$ cat config.mk
export PLATFORM = ihp-sg13g2
export DESIGN_NAME = adder_pipe_rc
export DESIGN_NICKNAME = d
export VERILOG_FILES = /design/src/rtl/adder_pipe_rc.sv
export SDC_FILE = /design/constraint.sdc
export NUM_CORES = 1
export LEC_CHECK = 0
export BUFFER_PORTS_ARGS = -buffer_cell sg13g2_buf_1
export CAP_MARGIN = 30
export CORE_MARGIN = 20
export CORE_UTILIZATION = 30
export CTS_BUF_LIST = sg13g2_buf_8
export DETAILED_ROUTE_END_ITERATION = 10
export PLACE_DENSITY = 0.54
export SLEW_MARGIN = 20
export SYNTH_ARGS = -nofsm -noshare
export SYNTH_HDL_FRONTEND = slang
export SYNTH_SLANG_ARGS = --single-unit
$ cat constraint.sdc
create_clock -name clk -period 4 [get_ports clk]
set_input_delay 0.4 -clock clk [delete_from_list [all_inputs] [get_ports clk]]
set_output_delay 0.4 -clock clk [all_outputs]
set_load 0.03 [all_outputs]
$ cat src/rtl/adder_pipe_rc.sv
// adder_pipe_rc: pipelined ripple-carry adder with a valid/ready stream interface.
//
// The WIDTH-bit carry chain is cut into STAGES segments of SEG bits. Each
// stage adds one segment plus the carry registered by the stage before it.
// Each stage also carries forward the lower sum bits already computed and the
// operand bits not yet consumed. The last stage additionally registers the
// signed-overflow flag.
//
// Ports:
//   clk, rst_n          clock, asynchronous active-low reset
//   in_valid/in_ready   operand beat handshake (in_ready = out_ready | ~out_valid)
//   in1, in2, cin       operands and carry in
//   out_valid/out_ready result handshake; outputs freeze while out_valid & ~out_ready
//   sum, cout, ovf      (in1+in2+cin) mod 2^WIDTH, carry out, two's-complement overflow
//
// Latency is STAGES cycles and throughput is 1 beat/cycle. A stall freezes the
// whole pipe.

module adder_pipe_rc #(
    parameter int WIDTH  = 64,
    parameter int STAGES = 4
) (
    input  logic             clk,
    input  logic             rst_n,
    input  logic             in_valid,
    output logic             in_ready,
    input  logic [WIDTH-1:0] in1,
    input  logic [WIDTH-1:0] in2,
    input  logic             cin,
    output logic             out_valid,
    input  logic             out_ready,
    output logic [WIDTH-1:0] sum,
    output logic             cout,
    output logic             ovf
);
    localparam int SEG = WIDTH / STAGES;

    generate
        if (WIDTH < 2 || STAGES < 1 || STAGES > WIDTH || (WIDTH % STAGES) != 0) begin : g_bad_params
            $error("adder_pipe_rc: WIDTH must be >= 2 and divisible by STAGES (1..WIDTH)");
        end
    endgenerate

    // Stage registers. Index k holds the state after stage k.
    logic [STAGES-1:0]            vld_pipe_q;
    logic [STAGES-1:0][WIDTH-1:0] a_q, b_q, s_q;
    logic [STAGES-1:0]            c_q;
    logic                         ovf_q;

    // Stage inputs. Index 0 comes from the ports; index k+1 is the output of stage k.
    logic [STAGES:0]              v_p;
    logic [STAGES:0][WIDTH-1:0]   a_p, b_p, s_p;
    logic [STAGES:0]              c_p;

    logic                         advance;
    logic [STAGES-1:0][WIDTH-1:0] s_d;
    logic [STAGES-1:0]            c_d;
    logic                         ovf_d;
    logic [SEG:0]                 seg_sum;

    // Global stall: nothing moves while a result waits on the consumer.
    assign advance  = out_ready | ~vld_pipe_q[STAGES-1];
    assign in_ready = advance;

    assign v_p = {vld_pipe_q, in_valid & advance};
    assign a_p = {a_q, in1};
    assign b_p = {b_q, in2};
    assign s_p = {s_q, {WIDTH{1'b0}}};
    assign c_p = {c_q, cin};

    always_comb begin
        s_d     = '0;
        c_d     = '0;
        seg_sum = '0;
        for (int k = 0; k < STAGES; k++) begin
            seg_sum = {1'b0, a_p[k][k*SEG +: SEG]} + {1'b0, b_p[k][k*SEG +: SEG]}
                    + {{SEG{1'b0}}, c_p[k]};
            s_d[k]                = s_p[k];
            s_d[k][k*SEG +: SEG]  = seg_sum[SEG-1:0];
            c_d[k]                = seg_sum[SEG];
        end
        // The carry into the MSB is a^b^sum at that bit; ovf is that XOR the carry out.
        ovf_d = a_p[STAGES-1][WIDTH-1] ^ b_p[STAGES-1][WIDTH-1]
              ^ s_d[STAGES-1][WIDTH-1] ^ c_d[STAGES-1];
    end

    always_ff @(posedge clk or negedge rst_n) begin
        if (!rst_n) begin
            vld_pipe_q <= '0;
            a_q        <= '0;
            b_q        <= '0;
            s_q        <= '0;
            c_q        <= '0;
            ovf_q      <= 1'b0;
        end else if (advance) begin
            vld_pipe_q <= v_p[STAGES-1:0];
            a_q        <= a_p[STAGES-1:0];
            b_q        <= b_p[STAGES-1:0];
            s_q        <= s_d;
            c_q        <= c_d;
            ovf_q      <= ovf_d;
        end
    end

    assign out_valid = v_p[STAGES];
    assign sum       = s_p[STAGES];
    assign cout      = c_p[STAGES];
    assign ovf       = ovf_q;

    // All operand bits have been consumed by the time they reach the last register.
    logic unused_operands;
    assign unused_operands = ^{a_p[STAGES], b_p[STAGES]};

endmodule

**Yosys cells after proc, flatten, opt, wreduce, memory -nomap -nowiden**

Cells that the tools add are included.

- Flip-flop bits (word level): 553
- Latch bits: 0
- RAM bits: 0
- Bits in read-only memories: 0
- Input bits: 133
- Output and inout port bits: 68
- Logic and storage cells: 27
- Memories: 0

- Add/subtract/negate cells: 8
- Multipliers: 0
- Divide/modulo/power cells: 0
- $lt $le $gt $ge: 0
- Eq/ne operators: 0
- Shift operators: 0
- Muxes and demuxes: 0
- Bitwise gates (word level): 6
- Reduce and logical (&&, ||, !) cells: 0

Operator list:

| kind | count |
|---|---|
| adder 16 x 16 -> 17 bit | 4 |
| adder 17 x 1 -> 17 bit | 4 |
| bitwise XOR 1 bit | 3 |
| bitwise AND 1 bit | 1 |
| inverter 1 bit | 1 |
| bitwise OR 1 bit | 1 |

**Depth between registers and ports, before layout**

Gate-level depths: netlist of run 1.

- Depth after elaboration: 4
- Depth in mapped cells: 13
- Depth with buffers taken out: 11

**Least setup slack after synthesis of run 1**

No wires, ideal clock.

- Kind: register to register
- Start point: reg c_q[0]
- End point: reg s_q, in the netlist s_d[159]
- Library setup time: 0.122 ns
- Data arrival time: 1.592 ns
- Required time: 3.878 ns
- Slack: 2.286 ns
- Stages on the path, launching flop included: 12
- Path buffers: 0
- Cell sequence: dfrbpq_1 > a21o_1 > nor2b_1 > a221oi_1 > o21ai_1 > a221oi_1 > o21ai_1 > a21o_1 > o21ai_1 > a21o_2 > xnor2_1 > o21ai_1

- Word-level cells in the longest chain between the ends: 1

RTL lines:

| element | line | source |
|---|---|---|
| start, declared | 47 | `logic [STAGES-1:0] c_q;` |
| start signal, assigned | 93 | `c_q <= '0;` |
| start signal, assigned | 100 | `c_q <= c_d;` |
| adder 17 x 1 -> 17 bit | 77 | `+ {{SEG{1'b0}}, c_p[k]};` |
| end signal, assigned | 92 | `s_q <= '0;` |
| end signal, assigned | 99 | `s_q <= s_d;` |
| end, declared | 46 | `logic [STAGES-1:0][WIDTH-1:0] a_q, b_q, s_q;` |

No other way between the ends.
A chain may end at the register's enable or synchronous reset.

**Worst setup path after layout of run 1**

Same ends and word-level chain as after synthesis.

==> impl_metrics.env, run 1 <==
export IMPL_syn_nets=1503
export IMPL_syn_to_final_growth_pct=10.5
export IMPL_critPathTopFamily="compound AO/OA/AOI/OAI gates"
export IMPL_crit_chain="a21o_1 -> nor2b_1 -> a221oi_1 -> o21ai_1 -> a221oi_1 -> o21ai_1 -> a21o_1 -> o21ai_1 -> a21o_2 -> xnor2_1 -> o21ai_1"
export IMPL_maxCapViolations=0
export IMPL_dieWidth_um=355
export IMPL_cts_sinks=361
export IMPL_numPortBuffers=200
export IMPL_multi_input_area_um2=11300
export IMPL_worst_pin_slew_ns=0.377
export IMPL_cts_made_buffers=55
export IMPL_synth_top_area_share_pct=59.3
export IMPL_syn_mean_instance_area_um2=21.8
export IMPL_antenna_found_initial=0
export IMPL_slew_viol_final=0
export IMPL_cp_arrival_ns=2.42
export IMPL_critPathLaunchType="flop"
export IMPL_rows=82
export IMPL_ctsHoldBuffers=0
export IMPL_nNetsFinal=1818
export IMPL_wl_metal2_um=23700
export IMPL_cpPeakStageDelay_ns=0.38
export IMPL_synthCells=1370
export IMPL_synth_most_common_cell="dfrbpq_1"
export IMPL_crit_buf_inv=0
export IMPL_swShare_pct=26.0
export IMPL_ys_ff_latch=361
export IMPL_dpl_hpwl_um=40800
export IMPL_drt_iter0_drc=337
export IMPL_insertion_delay_ns=0.32
export IMPL_ys_warn_count=1
export IMPL_combinationalPowerShare_pct=27.5
export IMPL_setup_tns_ns=0
export IMPL_end_kind="flop"
export IMPL_wl_metal4_um=89
export IMPL_pwr_share_seq_pct=57.6
export IMPL_place_gp_congestion=0.534
export IMPL_post_cts_setup_buffers=0
export IMPL_cp_common_cell="o21ai_1"
export IMPL_outcome="complete, no violations"
export IMPL_period_share_pct=55.7
export IMPL_die_y_um=355
export IMPL_ys_seq_area_share_pct=59.3
export IMPL_finalHoldViolCount=0
export IMPL_stdcell_count=1689
export IMPL_reg2regPathDepth=11
export IMPL_drc_errors=0
export IMPL_worst_path_max_delay_cell="a221oi_1"
export IMPL_p_int_mw=9.83
export IMPL_hp_class="in -> reg"
export IMPL_synth_common_cells="361 x dfrbpq_1, 271 x mux2_1, 101 x o21ai_1, 99 x xnor2_1, 98 x nand2_1"
export IMPL_clockPowerShare_pct=14.9
export IMPL_num_vias=10400
export IMPL_wl_um=52500
export IMPL_maxSlewHeadroom_pct=84.9
export IMPL_clock_fmax_ghz=0.449
export IMPL_cts_buffer_depth=3
export IMPL_fin_worst_skew_ns=0.00846
export IMPL_synth_cell_types=33
export IMPL_cp_num_cells=11
export IMPL_coreArea_um2=97600
export IMPL_pwr_density_cell_nw_per_um2=403
export IMPL_grt_total_usage_pct=5.40
export IMPL_ioPinCount=201
export IMPL_fillers=6135
export IMPL_grt_max_degree=9
export IMPL_report_final_setup_viol=0
export IMPL_start_util_pct=30.6
export IMPL_register_area_um2=17700
export IMPL_avgViaCountPerCell=6.19
export IMPL_power_leakage_nw=4230
export IMPL_die_area_um2=126000
export IMPL_cp_max_fo=4
export IMPL_path_clk_slew_ns=0.03
export IMPL_wl_per_cell_um=31.1
export IMPL_grt_first_pass_wirelength_um=80600
export IMPL_netlist_area_um2=29800
export IMPL_synth_top_cell_by_area="dfrbpq_1"
export IMPL_cts_resized=0
export IMPL_cts_tree="done"
export IMPL_switching_power_mw=3.45
export IMPL_grt_pass1_vias=11700
export IMPL_placed_cells=1628
export IMPL_hold_path_depth=3
export IMPL_gr_total_overflow=0
export IMPL_synth_area_leaders="dfrbpq_1 59%, mux2_1 16%, xnor2_1 4.8%"
export IMPL_cts_max_level=3
export IMPL_ctsRootBufferMaster="buf_8"
export IMPL_wl_metal3_um=28800
export IMPL_drive_above_1_share_pct=3.85
export IMPL_min_period_ns=2.23
export IMPL_criticalPathCategory="reg -> reg"
export IMPL_crit_required_ns=4.19
export IMPL_diodes=0
export IMPL_ant_nets=0
export IMPL_taps=0
export IMPL_rsz0062_at_grt="false"
export IMPL_irDropWorstVdd_v=0.00381
export IMPL_drv_fanout=0
export IMPL_dr_pass1_iters=6
export IMPL_synthFlopType="dfrbpq_1"
path summary, 6_finish.rpt:
kind                                 startpoint                   end  slack (ns)
max                          c_q[0]$_DFFE_PN0P_  s_d[159]$_DFFE_PN0P_        1.77
max reg2reg                  c_q[0]$_DFFE_PN0P_  s_d[159]$_DFFE_PN0P_        1.77
min                                     in2[23]   b_p[87]$_DFFE_PN0P_        0.24
min in group asynchronous                 rst_n  b_p[119]$_DFFE_PN0P_        0.40
min reg2reg                b_p[185]$_DFFE_PN0P_  b_p[249]$_DFFE_PN0P_        0.28
max in group asynchronous                 rst_n  a_p[103]$_DFFE_PN0P_        2.46
power groups by stage:
stage / Sequential [mW] / Clock (mW) / Combinational [mW]
final: 7.65 / 1.97 / 3.66
after global routing: 7.82 / 2.16 / 4.10
after CTS: 7.69 / 2.03 / 3.75
after detailed placement: 7.73 / 0 / 3.73
after global placement: 7.71 / 0 / 3.67
after floorplan: 7.72 / 0 / 2.70
sequential cells by signal (all words and copies together) (netlist names):
register / cells
sum: 64
ovf: 1
b_p: 96
s_d: 96
c_q: 4
vld_pipe_q: 4
a_p: 96
layer usage:
layer / GRT usage (%) / part of all wire [%]
Metal2: 10.8 / 45
Metal3: 10.8 / 55
Metal4: 0 / 0.17
Metal5: 0 / 0
cell usage in the layout (no fill, tap or decap), types with 4 or more instances in the layout:
cell      synthesis  layout
dfrbpq_1        361     361
buf_1            62     338
mux2_1          271     271
o21ai_1         101     101
xnor2_1          99      99
nand2_1          98      98
nor2_1           80      80
a21oi_1          73      73
buf_8             4      58
inv_1            31      33
xor2_1           28      28
a21o_1           25      25
nand3_1          20      20
nor3_1           15      15
a221oi_1         14      14
and3_1           11      11
nand2b_1          9       9
or2_1             8       8
and2_1            8       8
a22oi_1           8       8
nand4_1           7       7
nor2b_1           6       6
nor4_1            4       4
cells by family (layout without fill, tap and decap cells):
family          Yosys count  after routing  share of synthesized area, %
simple gates            278            278                          7.74
mux                     271            271                          16.5
compound gates          222            222                          7.38
xor+xnor                127            127                          6.18
buf+inv                 111            430                          2.94
flops                   361            361                          59.3
worst min-delay path, cell delays in order:
cell     delay [ns]
buf_1          0.06
nand2_1        0.04
o21ai_1        0.04
cell type report:
cell class	count	share of cell area (%)
inverters	31	0.512
repair buffers	338	7.44
clock inverters	3	0.0550
clock buffers	58	4.15
multi-input cells	898	34.2
flip-flops and latches	361	53.7
stage by stage:
stage / total power, mW / hold slack, ns / setup slack, ns / util [%] / cell area [um2]
6_report: 13.3 / 0.244 / 1.77 / 33.8 / 33000
3_5_place_dp: 11.5 / 0.278 / 1.67 / 32.4 / 31600
5_1_grt: 14.1 / 0.174 / 1.49 / 33.8 / 33000
4_1_cts: 13.5 / 0.193 / 1.66 / 33.8 / 33000
2_1_floorplan: 10.4 / 0.262 / 2.29 / - / 29800
3_3_place_gp: 11.4 / 0.271 / 1.73 / 32.4 / 31600
(Power assumes the default switching activity.)
==> run 2: changes to the inputs <==
Settings changed: PLACE_DENSITY 0.54 to 0.56.
Clock period 4 ns to 1.9 ns, I/O delays scaled along.
==> run 2 against run 1 <==
Die area did not move. Setup slack worse by 1.7 ns. Via count increased by 3.2%. Cell count increased by 6.0%. Highest routed layer unchanged.
==> impl_metrics.env, run 2 (same netlist as run 1, synthesis figures left out) <==
export IMPL_insertion_delay_ns=0.33
export IMPL_placed_cells=1677
export IMPL_num_vias=10800
export IMPL_ctsRootBufferMaster="buf_8"
export IMPL_combinationalPowerShare_pct=29.0
export IMPL_stdcell_count=1790
export IMPL_clockPowerShare_pct=14.5
export IMPL_start_util_pct=30.6
export IMPL_final_common_cell="buf_1"
export IMPL_min_period_ns=1.86
export IMPL_irDropWorstVdd_v=0.0228
export IMPL_swShare_pct=26.3
export IMPL_cp_num_cells=20
export IMPL_crit_end="s_d[228]$_DFFE_PN0P_"
export IMPL_wl_metal2_um=24900
export IMPL_avgViaCountPerCell=6.03
export IMPL_clock_fmax_ghz=0.538
export IMPL_setup_ws_ns=0.0396
export IMPL_hp_class="in -> reg"
export IMPL_drive_above_1_share_pct=7.65
export IMPL_power_leakage_nw=4170
export IMPL_wl_metal4_um=107
export IMPL_ant_nets=0
export IMPL_end_kind="flop"
export IMPL_outcome="complete, no violations"
export IMPL_wl_per_cell_um=30.1
export IMPL_ff2ff_setup_slack_ns=0.04
export IMPL_rsz0062_at_grt="true"
export IMPL_cts_buffer_depth=3
export IMPL_critPathTopFamily="buffers and inverters"
export IMPL_finalHoldViolCount=0
export IMPL_worst_path_max_delay_cell="dfrbpq_2"
export IMPL_dpl_hpwl_um=41700
export IMPL_p_int_mw=21.0
export IMPL_diodes=0
export IMPL_slew_viol_final=0
export IMPL_place_gp_congestion=0.530
export IMPL_report_final_setup_viol=0
export IMPL_cp_max_fo=6
export IMPL_period_share_pct=97.9
export IMPL_nNetsFinal=1919
export IMPL_taps=0
export IMPL_cp_common_cell="buf_1"
export IMPL_maxSlewHeadroom_pct=84.0
export IMPL_fillers=6074
export IMPL_cts_max_level=3
export IMPL_syn_to_final_growth_pct=14.8
export IMPL_numPortBuffers=200
export IMPL_grt_first_pass_wirelength_um=80700
export IMPL_reg2reg_from="b_p[161]$_DFFE_PN0P_"
export IMPL_crit_chain="a21oi_2 -> o21ai_1 -> buf_1 -> buf_1 -> buf_1 -> buf_1 -> buf_1 -> buf_1 -> buf_1 -> buf_1 -> buf_1 -> buf_1 -> buf_1 -> buf_1 -> buf_1 -> a21oi_2 -> nor2b_1 -> o21ai_1 -> xnor2_1 -> a21oi_1"
export IMPL_antenna_found_initial=0
export IMPL_wl_um=53900
export IMPL_critPathLaunchType="flop"
export IMPL_die_area_um2=126000
export IMPL_grt_pass1_vias=11600
export IMPL_rows=82
export IMPL_r2r_end="s_d[228]$_DFFE_PN0P_"
export IMPL_die_y_um=355
export IMPL_reg2regPathDepth=20
export IMPL_setup_tns_ns=0
export IMPL_maxCapViolations=0
export IMPL_path_clk_slew_ns=0.03
export IMPL_switching_power_mw=7.49
export IMPL_drc_errors=0
export IMPL_ioPinCount=201
export IMPL_gr_total_overflow=0
export IMPL_grt_total_usage_pct=5.45
export IMPL_coreArea_um2=97600
export IMPL_wl_metal3_um=28900
export IMPL_dieWidth_um=355
export IMPL_mostFrequentLayoutCells="371 x buf_1, 351 x dfrbpq_1, 271 x mux2_1"
export IMPL_drv_fanout=0
export IMPL_pwr_density_cell_nw_per_um2=833
export IMPL_grt_max_degree=9
export IMPL_pwr_share_seq_pct=56.4
export IMPL_final_core_util_pct=35.1
export IMPL_dr_pass1_iters=4
export IMPL_cpPeakStageDelay_ns=0.22
export IMPL_cts_sinks=361
export IMPL_cts_tree="done"
export IMPL_cp_arrival_ns=2.06
export IMPL_cp_startpoint="b_p[161]$_DFFE_PN0P_"
export IMPL_dp_worst_setup_slack_ns=-0.00921
export IMPL_criticalPathCategory="reg -> reg"
export IMPL_cts_made_buffers=55
export IMPL_drt_iter0_drc=300
export IMPL_fin_worst_skew_ns=0.0172
export IMPL_crit_buf_inv=13
export IMPL_worst_pin_slew_ns=0.401
export IMPL_crit_required_ns=2.10
run 2: worst min path at each step:
| stage | from | end | slack, ns | cells after the start |
|---|---|---|---|---|
| detailed placement | s_d[238]$_DFFE_PN0P_ | s_d[238]$_DFFE_PN0P_ | 0.28 | 2 |
| CTS | in2[21] | b_p[85]$_DFFE_PN0P_ | 0.0008 | 2 |
| global placement | vld_pipe_q[2]$_DFFE_PN0P_ | vld_pipe_q[3]$_DFFE_PN0P_ | 0.27 | 1 |
| finish | in1[27] | a_p[91]$_DFFE_PN0P_ | 0.06 | 3 |
| global route | in1[52] | a_p[116]$_DFFE_PN0P_ | 0.002 | 2 |
| floorplan | s_d[64]$_DFFE_PN0P_ | s_d[64]$_DFFE_PN0P_ | 0.26 | 2 |
run 2: per-layer routing:
layer	share of wire (%)	vias up	global-route usage, %
Metal1	-	5891	-
Metal2	46	4866	11.1
Metal3	54	31	10.7
Metal4	0.20	0	0
Metal5	0	-	0
run 2: stage by stage:
stage	cell area, um2	hold slack [ns]	power (mW)
finish	34300	0.0569	28.5
global route	34300	0.00161	30.1
CTS	33600	0.000785	28.5
floorplan	29800	0.262	21.9
detailed placement	32200	0.276	24.3
global placement	32200	0.268	24.2
run 2: timing repair:
item,CTS,global route
setup endpoints to repair,2,11
setup buffers,1,30
pin swaps,1,23
gates resized for setup,0,28
hold buffers,1,20
hold endpoints to repair,1,20
run 2: area by class of cell:
| type | count | area, um2 | area share (%) |
|---|---|---|---|
| Clock inverter | 4 | 27.2 | 0.0794 |
| Inverter | 31 | 169 | 0.493 |
| Multi-Input combinational cell | 898 | 11400 | 33.2 |
| Clock buffer | 57 | 1340 | 3.92 |
| Sequential cell | 361 | 17700 | 51.7 |
| Timing Repair Buffer | 439 | 3650 | 10.7 |
run 2: power groups by stage:
stage	clock network, mW	registers [mW]	logic [mW]
after floorplan	0	16.2	5.68
final	4.15	16.1	8.28
after detailed placement	0	16.2	8.10
after global placement	0	16.2	8.03
after CTS	4.24	16.1	8.17
after global routing	4.51	16.4	9.21
run 2: worst reg2reg max path: stages (launching register included):
cell	delay [ns]
dfrbpq_2	0.22
a21oi_2	0.07
o21ai_1	0.18
buf_1	0.11
buf_1	0.07
buf_1	0.07
buf_1	0.06
buf_1	0.07
buf_1	0.07
buf_1	0.06
buf_1	0.06
buf_1	0.06
buf_1	0.06
buf_1	0.06
buf_1	0.06
buf_1	0.07
a21oi_2	0.04
nor2b_1	0.07
o21ai_1	0.08
xnor2_1	0.11
a21oi_1	0.08
